==> src/rtl/data_cache.sv <==
// ---------------------------------------------------------------------------
// data_cache
//   Direct-mapped, write-back, write-allocate data cache between the cpu
//   load/store port and data_memory. Blocks are 4 bytes and move to and from
//   memory as one 32-bit word.
//
//   Address split (8-bit byte address): {tag, index, offset[1:0]}
//     index = INDEX_BITS bits, tag = 6 - INDEX_BITS bits.
//
//   Handshake (cpu side and memory side use the same READ/WRITE/BUSYWAIT
//   style): the requester raises READ or WRITE and holds it, together with
//   the address and write data, until the responder's BUSYWAIT is low at a
//   rising edge; that edge completes the transaction. A hit completes in the
//   cycle it is presented (BUSYWAIT never rises).
//
// Ports
//   CLK, RESET        clock; synchronous active-low reset
//   READ, WRITE       cpu load / store request (both high = store)
//   ADDRESS           cpu byte address
//   WRITEDATA         cpu store byte
//   READDATA          load byte (0 unless a read hit in IDLE)
//   BUSYWAIT          cpu stall
//   MEM_READ          block fetch request (registered)
//   MEM_WRITE         block write-back request (registered)
//   MEM_ADDRESS       block address {tag, index}
//   MEM_WRITEDATA     block being written back, byte 0 in [7:0]
//   MEM_READDATA      fetched block, byte 0 in [7:0]
//   MEM_BUSYWAIT      memory busy
//   o_dbg_state       current controller state (0 IDLE, 1 WRITEBACK, 2 FETCH)
// ---------------------------------------------------------------------------
module data_cache #(
    parameter int INDEX_BITS = 3
) (
    input  logic        CLK,
    input  logic        RESET,
    input  logic        READ,
    input  logic        WRITE,
    input  logic [7:0]  ADDRESS,
    input  logic [7:0]  WRITEDATA,
    output logic [7:0]  READDATA,
    output logic        BUSYWAIT,
    output logic        MEM_READ,
    output logic        MEM_WRITE,
    output logic [5:0]  MEM_ADDRESS,
    output logic [31:0] MEM_WRITEDATA,
    input  logic [31:0] MEM_READDATA,
    input  logic        MEM_BUSYWAIT,
    output logic [1:0]  o_dbg_state
);

    localparam int SETS     = 1 << INDEX_BITS;
    localparam int TAG_BITS = 6 - INDEX_BITS;

    typedef enum logic [1:0] {
        S_IDLE      = 2'd0,
        S_WRITEBACK = 2'd1,
        S_FETCH     = 2'd2
    } state_t;

    state_t                r_state;
    logic                  r_first;      // high during the first cycle of a memory transfer
    logic                  r_mem_read;
    logic                  r_mem_write;

    logic [SETS-1:0]       r_valid;
    logic [SETS-1:0]       r_dirty;
    logic [TAG_BITS-1:0]   r_tag  [SETS];
    logic [31:0]           r_data [SETS];

    logic [INDEX_BITS-1:0] w_index;
    logic [TAG_BITS-1:0]   w_tag;
    logic [1:0]            w_offset;
    logic [4:0]            w_bit;
    logic                  w_req;
    logic                  w_hit;
    logic                  w_done;
    logic [31:0]           w_block;
    logic [7:0]            w_byte;

    assign w_index  = ADDRESS[2 +: INDEX_BITS];
    assign w_tag    = ADDRESS[7 -: TAG_BITS];
    assign w_offset = ADDRESS[1:0];
    assign w_bit    = {w_offset, 3'b000};
    assign w_req    = READ | WRITE;
    assign w_hit    = r_valid[w_index] && (r_tag[w_index] == w_tag);
    assign w_block  = r_data[w_index];
    assign w_byte   = w_block[w_bit +: 8];

    // Memory drives a registered busy, so at the first edge of a transfer
    // MEM_BUSYWAIT still shows the idle value and must not be trusted.
    assign w_done   = !r_first && !MEM_BUSYWAIT;

    // cpu side, combinational so a hit costs no cycle
    assign BUSYWAIT = (r_state != S_IDLE) | (w_req & !w_hit);
    assign READDATA = (r_state == S_IDLE && READ && !WRITE && w_hit) ? w_byte : 8'h00;

    // memory side
    assign MEM_READ      = r_mem_read;
    assign MEM_WRITE     = r_mem_write;
    assign MEM_ADDRESS   = (r_state == S_WRITEBACK) ? {r_tag[w_index], w_index}
                                                    : {w_tag, w_index};
    assign MEM_WRITEDATA = w_block;
    assign o_dbg_state   = r_state;

    always_ff @(posedge CLK) begin
        if (!RESET) begin
            r_valid     <= '0;
            r_dirty     <= '0;
            r_state     <= S_IDLE;
            r_first     <= 1'b0;
            r_mem_read  <= 1'b0;
            r_mem_write <= 1'b0;
        end else begin
            case (r_state)
                S_IDLE: begin
                    if (WRITE && w_hit) begin
                        r_data[w_index][w_bit +: 8] <= WRITEDATA;
                        r_dirty[w_index]            <= 1'b1;
                    end else if (w_req && !w_hit) begin
                        r_first <= 1'b1;
                        if (r_valid[w_index] && r_dirty[w_index]) begin
                            r_state     <= S_WRITEBACK;
                            r_mem_write <= 1'b1;
                        end else begin
                            r_state    <= S_FETCH;
                            r_mem_read <= 1'b1;
                        end
                    end
                end
                S_WRITEBACK: begin
                    r_first <= 1'b0;
                    if (w_done) begin
                        // hand straight over to the fetch; request lines swap on one edge
                        r_state     <= S_FETCH;
                        r_mem_write <= 1'b0;
                        r_mem_read  <= 1'b1;
                        r_first     <= 1'b1;
                    end
                end
                S_FETCH: begin
                    r_first <= 1'b0;
                    if (w_done) begin
                        r_data[w_index]  <= MEM_READDATA;
                        r_tag[w_index]   <= w_tag;
                        r_valid[w_index] <= 1'b1;
                        r_dirty[w_index] <= 1'b0;
                        r_state          <= S_IDLE;
                        r_mem_read       <= 1'b0;
                    end
                end
                default: begin
                    r_state     <= S_IDLE;
                    r_first     <= 1'b0;
                    r_mem_read  <= 1'b0;
                    r_mem_write <= 1'b0;
                end
            endcase
        end
    end

endmodule

==> config.mk <==
export PLATFORM = ihp-sg13g2
export DESIGN_NAME = data_cache
export DESIGN_NICKNAME = d
export VERILOG_FILES = /design/src/rtl/data_cache.sv
export SDC_FILE = /design/constraint.sdc
export NUM_CORES = 1
export LEC_CHECK = 0
export BUFFER_PORTS_ARGS = -buffer_cell sg13g2_buf_4
export CORE_ASPECT_RATIO = 1.4
export CORE_MARGIN = 20
export CORE_UTILIZATION = 60
export CTS_CLUSTER_DIAMETER = 200
export DETAILED_ROUTE_END_ITERATION = 12
export PLACE_DENSITY = 0.82
export SYNTH_ARGS = -nofsm -noshare
export SYNTH_HDL_FRONTEND = slang
export SYNTH_SLANG_ARGS = --single-unit
==> constraint.sdc <==
create_clock -name CLK -period 2.2 [get_ports CLK]
set_input_delay 0.33 -clock CLK [delete_from_list [all_inputs] [get_ports CLK]]
set_output_delay 0.33 -clock CLK [all_outputs]
set_load 0.01 [all_outputs]
==> results of run 1 <==
flip-flops by register name, indices dropped and copies added (netlist names):
register / cells
r_data: 256
r_dirty: 8
r_first: 1
r_tag: 24
r_valid: 8
MEM_READ: 1
MEM_WRITE: 1
o_dbg_state: 2
final cells by class:
cell class,instances,area share
Timing Repair Buffer,332,0.110
Clock buffer,50,0.0602
Tie cell,301,0.0642
Multi-Input combinational cell,733,0.324
Inverter,56,0.00901
Sequential cell,301,0.433
metrics by stage:
stage	instances	setup slack, ps	total power, mW	hold slack, ps	util
final	1773	56.9	14.1	265	0.758
after global routing	1773	-2.22	14.4	246	0.758
after CTS	1769	30.0	14.1	240	0.757
after detailed placement	1715	-138	9.59	287	0.710
after global placement	1715	-62.4	9.54	280	0.710
after floorplan	1527	56.0	9.08	270	-
power by group through the flow:
| stage | combinational, mW | clock, mW | sequential, mW |
|---|---|---|---|
| floorplan | 0.804 | 0 | 8.27 |
| global placement | 1.21 | 0 | 8.33 |
| detailed placement | 1.23 | 0 | 8.35 |
| CTS | 1.25 | 4.54 | 8.30 |
| global route | 1.37 | 4.73 | 8.33 |
| finish | 1.28 | 4.56 | 8.30 |
metal layers:
layer / wire (um) / up-vias / part of all wire
Metal1: - / 5446 / -
Metal2: 32100 / 5178 / 0.52
Metal3: 25400 / 502 / 0.41
Metal4: 4460 / 14 / 0.072
Metal5: 82 / - / 0.0013
cells by family (layout without fill, tap and decap cells):
family	count (synthesis)	in the layout	synth area share
XOR/XNOR	3	3	0.00159
AND/OR/NAND/NOR	178	178	0.0583
buffers and inverters	192	438	0.0593
AO/OA/AOI/OAI	181	181	0.0669
multiplexers	371	371	0.276
other	1	301	0.000265
flip-flops	301	301	0.538
worst min-delay path: stages:
cell and delay, ps:
buf_4 70, o21ai_1 70, nand2_1 40, a21oi_1 30
path summary, 6_finish.rpt:
kind / startpoint / end / slack (ps) / depth (start not counted)
hold reg to reg: r_valid[4]$_SDFFE_PN0P_ / r_valid[4]$_SDFFE_PN0P_ / 300 / 2
hold / removal: MEM_BUSYWAIT / r_first$_SDFFE_PN0P_ / 270 / 4
setup reg to reg: r_tag[7][1]$_DFFE_PP_ / r_data[0][20]$_DFFE_PP_ / 350 / 10
setup / recovery: ADDRESS[4] / READDATA[1] / 60 / 12
what timing repair did:
action	4_1_cts	5_1_grt
pin swaps	3	5
setup buffers	4	4
endpoints found under the setup margin	4	7
gates resized for setup	1	11
cloned	0	0
cell usage in the layout, fill, tap and decap left out, types with 12 or more instances in the layout:
cell	synthesis	final
inv_1	55	55
buf_16	1	40
mux2_1	330	330
o21ai_1	88	88
nand3_1	42	42
a221oi_1	17	17
buf_4	33	148
dfrbpq_1	301	301
nor2_1	16	16
nor2b_1	12	12
tiehi	1	301
mux4_1	41	41
buf_2	2	40
nand2_1	47	47
buf_8	3	21
a21oi_1	26	26
buf_1	97	133
a22oi_1	44	44
and2_1	29	29
==> key figures, run 1 <==
Pwr
  • Switching Power: 2.39 mW
  • Max VDD drop: 5.97 mV
  • Clk network pwr share: 0.323
  • PD cells: 415 mW/mm^2
  • Lkg Pwr: 951 nW
  • Sequential Power Share: 0.587
  • P_int: 11.7 mW
  • Comb pwr share: 0.090
  • Sw Share: 0.169

Final layout
  • Register area: 0.0147 sq mm
  • Net count, final: 1825
  • Post-route cell area: 0.0340 sq mm
  • Area of the multi-input gates: 0.0110 sq mm
  • Antenna diode count: 0
  • Share of layout cells above drive strength 1: 0.145
  • Area added between synthesis and finish: 24.3%
  • Layout fillers: 1726

Synth
  • Count leader, synth: mux2_1
  • Ys Warns: 1
  • Synth top area share: 0.538
  • Synth top area cells: dfrbpq_1 54%, mux2_1 22%, mux4_1 5.7%
  • Top_reg_cell synth: dfrbpq_1
  • Synth unique cells: 33
  • Post-synthesis sequential area ratio: 0.538
  • Cells after synthesis: 1227
  • Post-synth top cells: 330 x mux2_1, 301 x dfrbpq_1, 97 x buf_1
  • Synth area leader: dfrbpq_1
  • Synth Cell Area: 0.0274 sq mm
  • Syn_area_per_cell: 22.3 sq um
  • Yosys reg bits: 301

Timing
  • Relative max-transition margin: 0.822
  • Fmax: 0.467 GHz
  • Final period util: 0.974
  • Worst slew pin tran: 446 ps
  • Worst Skew: 10.3 ps
  • Pins over their slew limit: 0
  • Max-fanout violation count: 0
  • Final setup fails: 0
  • Crit path time final: 2140 ps
  • Fin. Hold Viols: 0
  • Setup TNS: 0 ps

Clock tree
  • H-tree depth: 3
  • CTS tree: built
  • Clock latency on the worst-skew pair: 310 ps
  • Clk slew on worst S/H paths: 30 ps
  • Root buffer cell: buf_8
  • CTS sink cnt: 301
  • TritonCTS buffer count: 47
  • Clock Tree Buf Depth: 3
  • Cts hold-fix bufs: 0

GRT
  • Metal2 GRT Util: 0.322
  • Initial antenna violation count: 0
  • First-pass GRT wire length: 90.8 mm
  • Total gr overflow: 0
  • Largest net degree at the start of global routing: 9
  • Busiest grt layer: Metal2
  • Metal4 Resource Use GR: 0.0165
  • Grt Metal3 use: 0.183
  • Vias in the first global route: 11529
  • Total track usage: 0.126

Placed design
  • Post-DP Area: 0.0319 sq mm
  • DP HPWL: 47.5 mm
  • GP Congestion: 0.539
  • Buffers on Ports: 103

Die
  • Die Ht: 293 um
  • Tap cells: 0
  • Die area: 0.0646 sq mm
  • Die Width: 221 um
  • Initial core utilization: 0.610
  • Row cnt: 66
  • Core area: 0.0449 sq mm
  • Top-Level Pins: 104

Detailed routing
  • Vias/cell: 6.28
  • Drt drc: 0
  • DR pass1 iterations: 4
  • Routed via count: 11140
  • Drt total wl: 62.0 mm
  • Post-DRT Antenna Nets: 0
  • DRT iter0 DRCs: 845
  • DR WL/cell: 35.0 um

Worst setup path
  • Crit path cell chain: buf_4, buf_1, buf_2, and3_1, a21o_1, a21oi_1, xnor2_1, or3_1, nor3_2, buf_8, and2_1, buf_4
  • CP required: 1870 ps
  • CP Max Fanout: 8
  • Startpoint types: input port
  • Type of destination of the critical path: primary output
  • Cell repeated most along the worst path: buf_4
  • Slowest cell delay on critical path: 170 ps
  • Critical path type: in -> out
  • WP buf/inv: 5
  • Crit path max-delay family: buffers and inverters
  • CP arrival: 1810 ps
  • Slowest CP cell: buf_2

Min path
  • HP Class: in -> reg

Outcome
  • Run status: completed

Flow run
  • Max_cap viols: 0
Power figures use the tool's default switching activity.
==> run 2, diff against run 1 <==
==> constraint.sdc (replaced) <==
create_clock -name CLK -period 2.4 [get_ports CLK]
set_input_delay 0.36 -clock CLK [delete_from_list [all_inputs] [get_ports CLK]]
set_output_delay 0.36 -clock CLK [all_outputs]
set_load 0.01 [all_outputs]
==> run 2 against run 1 <==
  * Power shrank 8.7%
  * Die area is the same
  * Sequential share of layout area grew 0.68 points
  * Critical endpoint unchanged
==> key figures, run 2 (synthesis results as in run 1) <==
Outcome
  • Run status: completed

Clock tree
  • Root buffer cell: buf_8
  • Clk slew on worst S/H paths: 20 ps (about the same)
  • Clock latency on the worst-skew pair: 310 ps (about the same)
  • Clock Tree Buf Depth: 3 (unchanged)
  • Cts hold-fix bufs: 0 (unchanged)
  • CTS tree: built
  • H-tree depth: 3 (unchanged)
  • TritonCTS buffer count: 47 (unchanged)
  • CTS sink cnt: 301 (unchanged)

Die
  • Initial core utilization: 0.610 (unchanged)
  • Die area: 0.0646 sq mm (unchanged)
  • Die Width: 221 um (unchanged)
  • Core area: 0.0449 sq mm (unchanged)
  • Row cnt: 66 (unchanged)
  • Die Ht: 293 um (unchanged)
  • Tap cells: 0 (unchanged)
  • Top-Level Pins: 104 (unchanged)

GRT
  • Largest net degree at the start of global routing: 9 (unchanged)
  • Total track usage: 0.123 (-0.00317)
  • First-pass GRT wire length: 88.8 mm (-2.2%)
  • Vias in the first global route: 11201 (-2.8%)
  • Total gr overflow: 0 (unchanged)
  • Initial antenna violation count: 0 (unchanged)

Timing
  • Fin. Hold Viols: 0 (unchanged)
  • Worst setup margin: 53.9 ps (-3.06 ps)
  • Final period util: 0.978
  • Setup TNS: 0 ps (unchanged)
  • Relative max-transition margin: 0.801 (-0.0207)
  • Worst slew pin tran: 498 ps (+51.9 ps)
  • Hold WS: 301 ps (+35.7 ps)
  • Worst Skew: 11.5 ps (+1.21 ps)
  • Fmax: 0.426 GHz
  • Final setup fails: 0 (unchanged)
  • Pins over their slew limit: 0 (unchanged)
  • RSZ-0062 raised after global routing: false
  • Max-fanout violation count: 0 (unchanged)
  • Crit path time final: 2350 ps

Pwr
  • Lkg Pwr: 970 nW (+2.1%)
  • PD cells: 385 mW/mm^2 (-7.2%)
  • Max VDD drop: 4.96 mV (-17%)

Final layout
  • Area added between synthesis and finish: 22.3%
  • Share of layout cells above drive strength 1: 0.131 (-0.0136)
  • Largest register FFs: 256 (unchanged)
  • Antenna diode count: 0 (unchanged)
  • Commonest non-fill, non-tap cells in the layout: 330 x mux2_1, 301 x dfrbpq_1, 301 x tiehi, 133 x buf_1, 111 x buf_4
  • Layout fillers: 1764 (+2.2%)
  • Largest registers: r_data (256), r_tag (24)
  • Most common cell after layout, fill and taps aside: mux2_1
  • Net count, final: 1795 (-1.6%)
  • Area of the multi-input gates: 0.0110 sq mm (about the same)
  • Final core occ: 0.747 (-0.0117)
  • Post-route cell area: 0.0335 sq mm (-1.5%)
  • Register area: 0.0147 sq mm (unchanged)
  • Reg with most FFs: r_data

Detailed routing
  • DR pass1 iterations: 4 (unchanged)
  • Wl on Metal2: 31.8 mm (-1.1%)
  • Max layer used: Metal5
  • DRT iter0 DRCs: 834 (-1.3%)
  • DR WL/cell: 34.6 um (-1.0%)
  • Routed via count: 11042 (-0.88%)
  • Drt total wl: 60.4 mm (-2.7%)
  • Vias/cell: 6.34 (+0.83%)
  • Metal3 wire length: 24.5 mm (-3.4%)
  • Drt drc: 0 (unchanged)
  • Post-DRT Antenna Nets: 0 (unchanged)
  • Metal4 wire length: 3.95 mm (-11%)

Worst setup path
  • CP arrival: 1990 ps (+180 ps)
  • Startpoint types: input port
  • Type of destination of the critical path: primary output
  • CP Max Fanout: 8 (unchanged)
  • CP required: 2040 ps (+170 ps)
  • Critical path type: in -> out

Placed design
  • GP Congestion: 0.547 (+1.5%)
  • DP HPWL: 46.3 mm (-2.6%)
  • Post-DP Area: 0.0314 sq mm (-1.4%)
  • Buffers on Ports: 103 (unchanged)
  • Worst slack, placed: -51.7 ps (+86.3 ps)

Min path
  • HP Class: in -> reg

Flow run
  • Max_cap viols: 0 (unchanged)
## run 2: cell types whose count changed in the layout (fill, tap and decap cells not counted)
cell / change
nor2_2: +1
nor2_1: -1
nor2b_2: +1
buf_4: -37
nor2b_1: -1
buf_2: +11
buf_8: -4
## run 2: final cells by class
cell class	instances	area share
clock buffer	50	0.0612
multi-input combinational	733	0.329
sequential	301	0.440
tie	301	0.0652
timing repair buffer	302	0.0956
inverter	56	0.00915
## run 2: path summary, 6_finish.rpt
| path | start | endpoint | slack, ps | cells past startpoint |
|---|---|---|---|---|
| setup / recovery | ADDRESS[2] | READDATA[1] | 50 | 11 |
| setup reg to reg | r_tag[7][1]$_DFFE_PP_ | r_data[6][12]$_DFFE_PP_ | 440 | 10 |
| hold reg to reg | r_valid[4]$_SDFFE_PN0P_ | r_valid[4]$_SDFFE_PN0P_ | 310 | 2 |
| hold / removal | MEM_BUSYWAIT | r_first$_SDFFE_PN0P_ | 300 | 4 |
## run 2: through the flow
stage	instances	power, mW
after floorplan	1527	8.32
after global placement	1690	8.72
after detailed placement	1690	8.76
after CTS	1742	12.9
after global routing	1743	13.2
final	1743	12.9
## run 2: timing repair
action                     in CTS  in global routing
setup buffers                   2                  1
setup endpoints to repair       1                  5
pin swaps                       1                  2
gates resized for setup         0                  4
cloned                          0                  0
## run 2: layer usage
| metal | vias up | global-route usage |
|---|---|---|
| Metal1 | 5405 | - |
| Metal2 | 5140 | 0.322 |
| Metal3 | 477 | 0.177 |
| Metal4 | 20 | 0.00956 |
| Metal5 | - | 0.0000541 |
## run 2: critical path, stage by stage
cell and delay [ps]:
buf_4 110, buf_8 100, buf_1 80, inv_1 70, buf_1 160, and2_1 210
a22oi_1 130, nand4_1 260, mux4_1 310, and2_1 120, buf_4 80
## run 2: report_power, final
group | total (mW) | internal (mW) | switching [mW]
combinational | 1.13 | 0.592 | 0.539
sequential | 7.61 | 7.43 | 0.171
clock | 4.17 | 2.72 | 1.45
==> run 3, diff against run 2 <==
--- a/config.mk
+++ b/config.mk
@@ -7,11 +7,11 @@
 export LEC_CHECK = 0
 export BUFFER_PORTS_ARGS = -buffer_cell sg13g2_buf_4
 export CORE_ASPECT_RATIO = 1.4
-export CORE_MARGIN = 20
-export CORE_UTILIZATION = 60
+export CORE_MARGIN = 25
+export CORE_UTILIZATION = 54
 export CTS_CLUSTER_DIAMETER = 200
 export DETAILED_ROUTE_END_ITERATION = 12
-export PLACE_DENSITY = 0.82
+export PLACE_DENSITY = 0.78
 export SYNTH_ARGS = -nofsm -noshare
 export SYNTH_HDL_FRONTEND = slang
 export SYNTH_SLANG_ARGS = --single-unit
==> constraint.sdc (replaced) <==
create_clock -name CLK -period 2 [get_ports CLK]
set_input_delay 0.3 -clock CLK [delete_from_list [all_inputs] [get_ports CLK]]
set_output_delay 0.3 -clock CLK [all_outputs]
set_load 0.01 [all_outputs]
==> run 3 against run 2 <==
  * The run now ends with negative setup slack unresolved
  * Sequential share of layout area shrank 2.0 points
  * Sequential power grew 20%
  * Critical path depth unchanged
  * Wire length rose by 4.7%
  * Power increased by 21%
  * Count of clock-buffer cells in the layout did not move
  * Largest cell class unchanged
==> key figures, run 3 (synthesis results as in run 1) <==
Flow run
  • Max_cap viols: 0 (unchanged)

Die
  • Tap cells: 0 (unchanged)
  • Die area: 0.0761 sq mm (+18%)
  • Die Width: 240 um (+9.0%)
  • Die Ht: 317 um (+8.1%)
  • Row cnt: 70 (+6.1%)
  • Top-Level Pins: 104 (unchanged)
  • Core area: 0.0502 sq mm (+12%)
  • Initial core utilization: 0.546 (-0.0640)

Clock tree
  • Clk slew on worst S/H paths: 30 ps (about the same)
  • Cts hold-fix bufs: 0 (unchanged)
  • Clock Tree Buf Depth: 3 (unchanged)
  • Root buffer cell: buf_8
  • Clock latency on the worst-skew pair: 320 ps (about the same)
  • CTS sink cnt: 301 (unchanged)
  • CTS tree: built
  • H-tree depth: 3 (unchanged)
  • TritonCTS buffer count: 47 (unchanged)

Min path
  • HP Class: in -> reg
  • Hold Startpoint: MEM_BUSYWAIT

Detailed routing
  • Drt total wl: 63.2 mm (+4.7%)
  • DRT iter0 DRCs: 868 (+4.1%)
  • DR pass1 iterations: 5 (+1)
  • Routed via count: 11304 (+2.4%)
  • DR WL/cell: 34.7 um (+0.30%)
  • Vias/cell: 6.21 (-2.0%)
  • Post-DRT Antenna Nets: 0 (unchanged)
  • Metal4 wire length: 4.57 mm (+16%)
  • Drt drc: 0 (unchanged)
  • Wl on Metal2: 33.1 mm (+4.3%)
  • Metal3 wire length: 25.5 mm (+4.0%)

Timing
  • Worst setup margin: -9.49 ps (-63.3 ps)
  • Final setup fails: 1 (+1)
  • Final period util: 1.00
  • Worst slew pin tran: 509 ps (+11.2 ps)
  • Relative max-transition margin: 0.797 (-0.00446)
  • Max-fanout violation count: 0 (unchanged)
  • Setup TNS: -9.49 ps (-9.49 ps)
  • Worst Skew: 9.57 ps (-1.91 ps)
  • Fmax: 0.498 GHz
  • Hold WS: 229 ps (-71.7 ps)
  • Fin. Hold Viols: 0 (unchanged)
  • Crit path time final: 2010 ps
  • RSZ-0062 raised after global routing: true
  • Pins over their slew limit: 0 (unchanged)

Worst setup path
  • Startpoint types: input port
  • Cell repeated most along the worst path: buf_2
  • CP arrival: 1710 ps (-280 ps)
  • WP buf/inv: 5 (-1)
  • CP Max Fanout: 7 (-1)
  • R2R Path Start: r_first$_SDFFE_PN0P_
  • Crit path max-delay family: buffers and inverters
  • Slowest cell delay on critical path: 250 ps (-60 ps)
  • Slowest CP cell: mux4_1
  • Worst setup startpoint: ADDRESS[4]
  • Type of destination of the critical path: primary output
  • Crit path cell chain: buf_4, buf_2, nor2b_2, buf_2, buf_2, a221oi_1, a21o_1, o21ai_1, mux4_1, and2_1, buf_4
  • CP required: 1700 ps (-340 ps)
  • Critical path type: in -> out

Final layout
  • Share of layout cells above drive strength 1: 0.161 (+0.0296)
  • Net count, final: 1872 (+4.3%)
  • Final core occ: 0.700 (-0.0470)
  • Largest registers: r_data (256), r_tag (24)
  • Layout fillers: 2095 (+19%)
  • Most common cell after layout, fill and taps aside: mux2_1
  • Reg with most FFs: r_data
  • Antenna diode count: 0 (unchanged)
  • Commonest non-fill, non-tap cells in the layout: 329 x mux2_1, 301 x tiehi, 299 x dfrbpq_1, 160 x buf_1, 114 x buf_4
  • Area added between synthesis and finish: 28.1%
  • Post-route cell area: 0.0351 sq mm (+4.7%)
  • Largest register FFs: 256 (unchanged)

Pwr
  • Final Power: 15.6 mW (+21%)
  • PD cells: 445 mW/mm^2 (+16%)
  • Max VDD drop: 7.74 mV (+56%)
  • Lkg Pwr: 1230 nW (+27%)

Placed design
  • Post-DP Area: 0.0327 sq mm (+4.0%)
  • Buffers on Ports: 103 (unchanged)
  • GP Congestion: 0.526 (-3.8%)
  • DP HPWL: 48.8 mm (+5.3%)

Outcome
  • Failing checks: negative setup slack
  • Run status: complete, but fails checks

GRT
  • Vias in the first global route: 11504 (+2.7%)
  • Largest net degree at the start of global routing: 9 (unchanged)
  • Initial antenna violation count: 0 (unchanged)
  • First-pass GRT wire length: 92.3 mm (+4.0%)
  • Total gr overflow: 0 (unchanged)
  • Total track usage: 0.109 (-0.0138)
run 3: cell count changes in the layout (fill, tap and decap cells not counted), sizes merged:
cell / previous run / this run
buf: 352 / 429
run 3: final cells by class:
class                           instances  area, sq um  area share
Inverter                               56          308     0.00879
Clock buffer                           50         2050      0.0584
Multi-Input combinational cell        733        11100       0.315
Timing Repair Buffer                  379         4730       0.135
Tie cell                              301         2180      0.0622
Sequential cell                       301        14700       0.420
run 3: tightest hold or removal path, delay by kind of cell:
family / cells / cell delay (ps)
simple gates: 1 / 40
compound gates: 2 / 100
buf+inv: 1 / 70
run 3: report_power, final:
part	total (mW)	switching [mW]	internal, mW
sequential	9.12	0.201	8.92
combinational	1.49	0.692	0.802
clock	5.02	1.75	3.26
run 3: metrics by stage:
stage                     std cells  setup WS, ps
after floorplan                1527         -4.66
after global placement         1745          -158
after detailed placement       1745          -182
after CTS                      1817         -65.8
after global routing           1820         -76.6
final                          1820         -9.49
run 3: layer usage:
metal   track usage  share of wire  vias to the layer above
Metal1            -              -                     5547
Metal2        0.285           0.52                     5275
Metal3        0.155           0.40                      476
Metal4       0.0130          0.072                        6
Metal5            0        0.00025                        -
run 3: what timing repair did:
item / in CTS / in global routing
pin swaps: 9 / 8
gates resized for setup: 18 / 22
setup endpoints to repair: 8 / 10
setup buffers: 23 / 7
endpoints found under the hold margin: 0 / 0
run 3: final timing paths:
kind | end | slack (ps) | depth (start not counted)
min reg2reg | r_valid[3]$_SDFFE_PN0P_ | 300 | 2
max | READDATA[0] | -9 | 11
max reg2reg | r_data[1][29]$_DFFE_PP_ | 200 | 7
min | r_first$_SDFFE_PN0P_ | 230 | 4
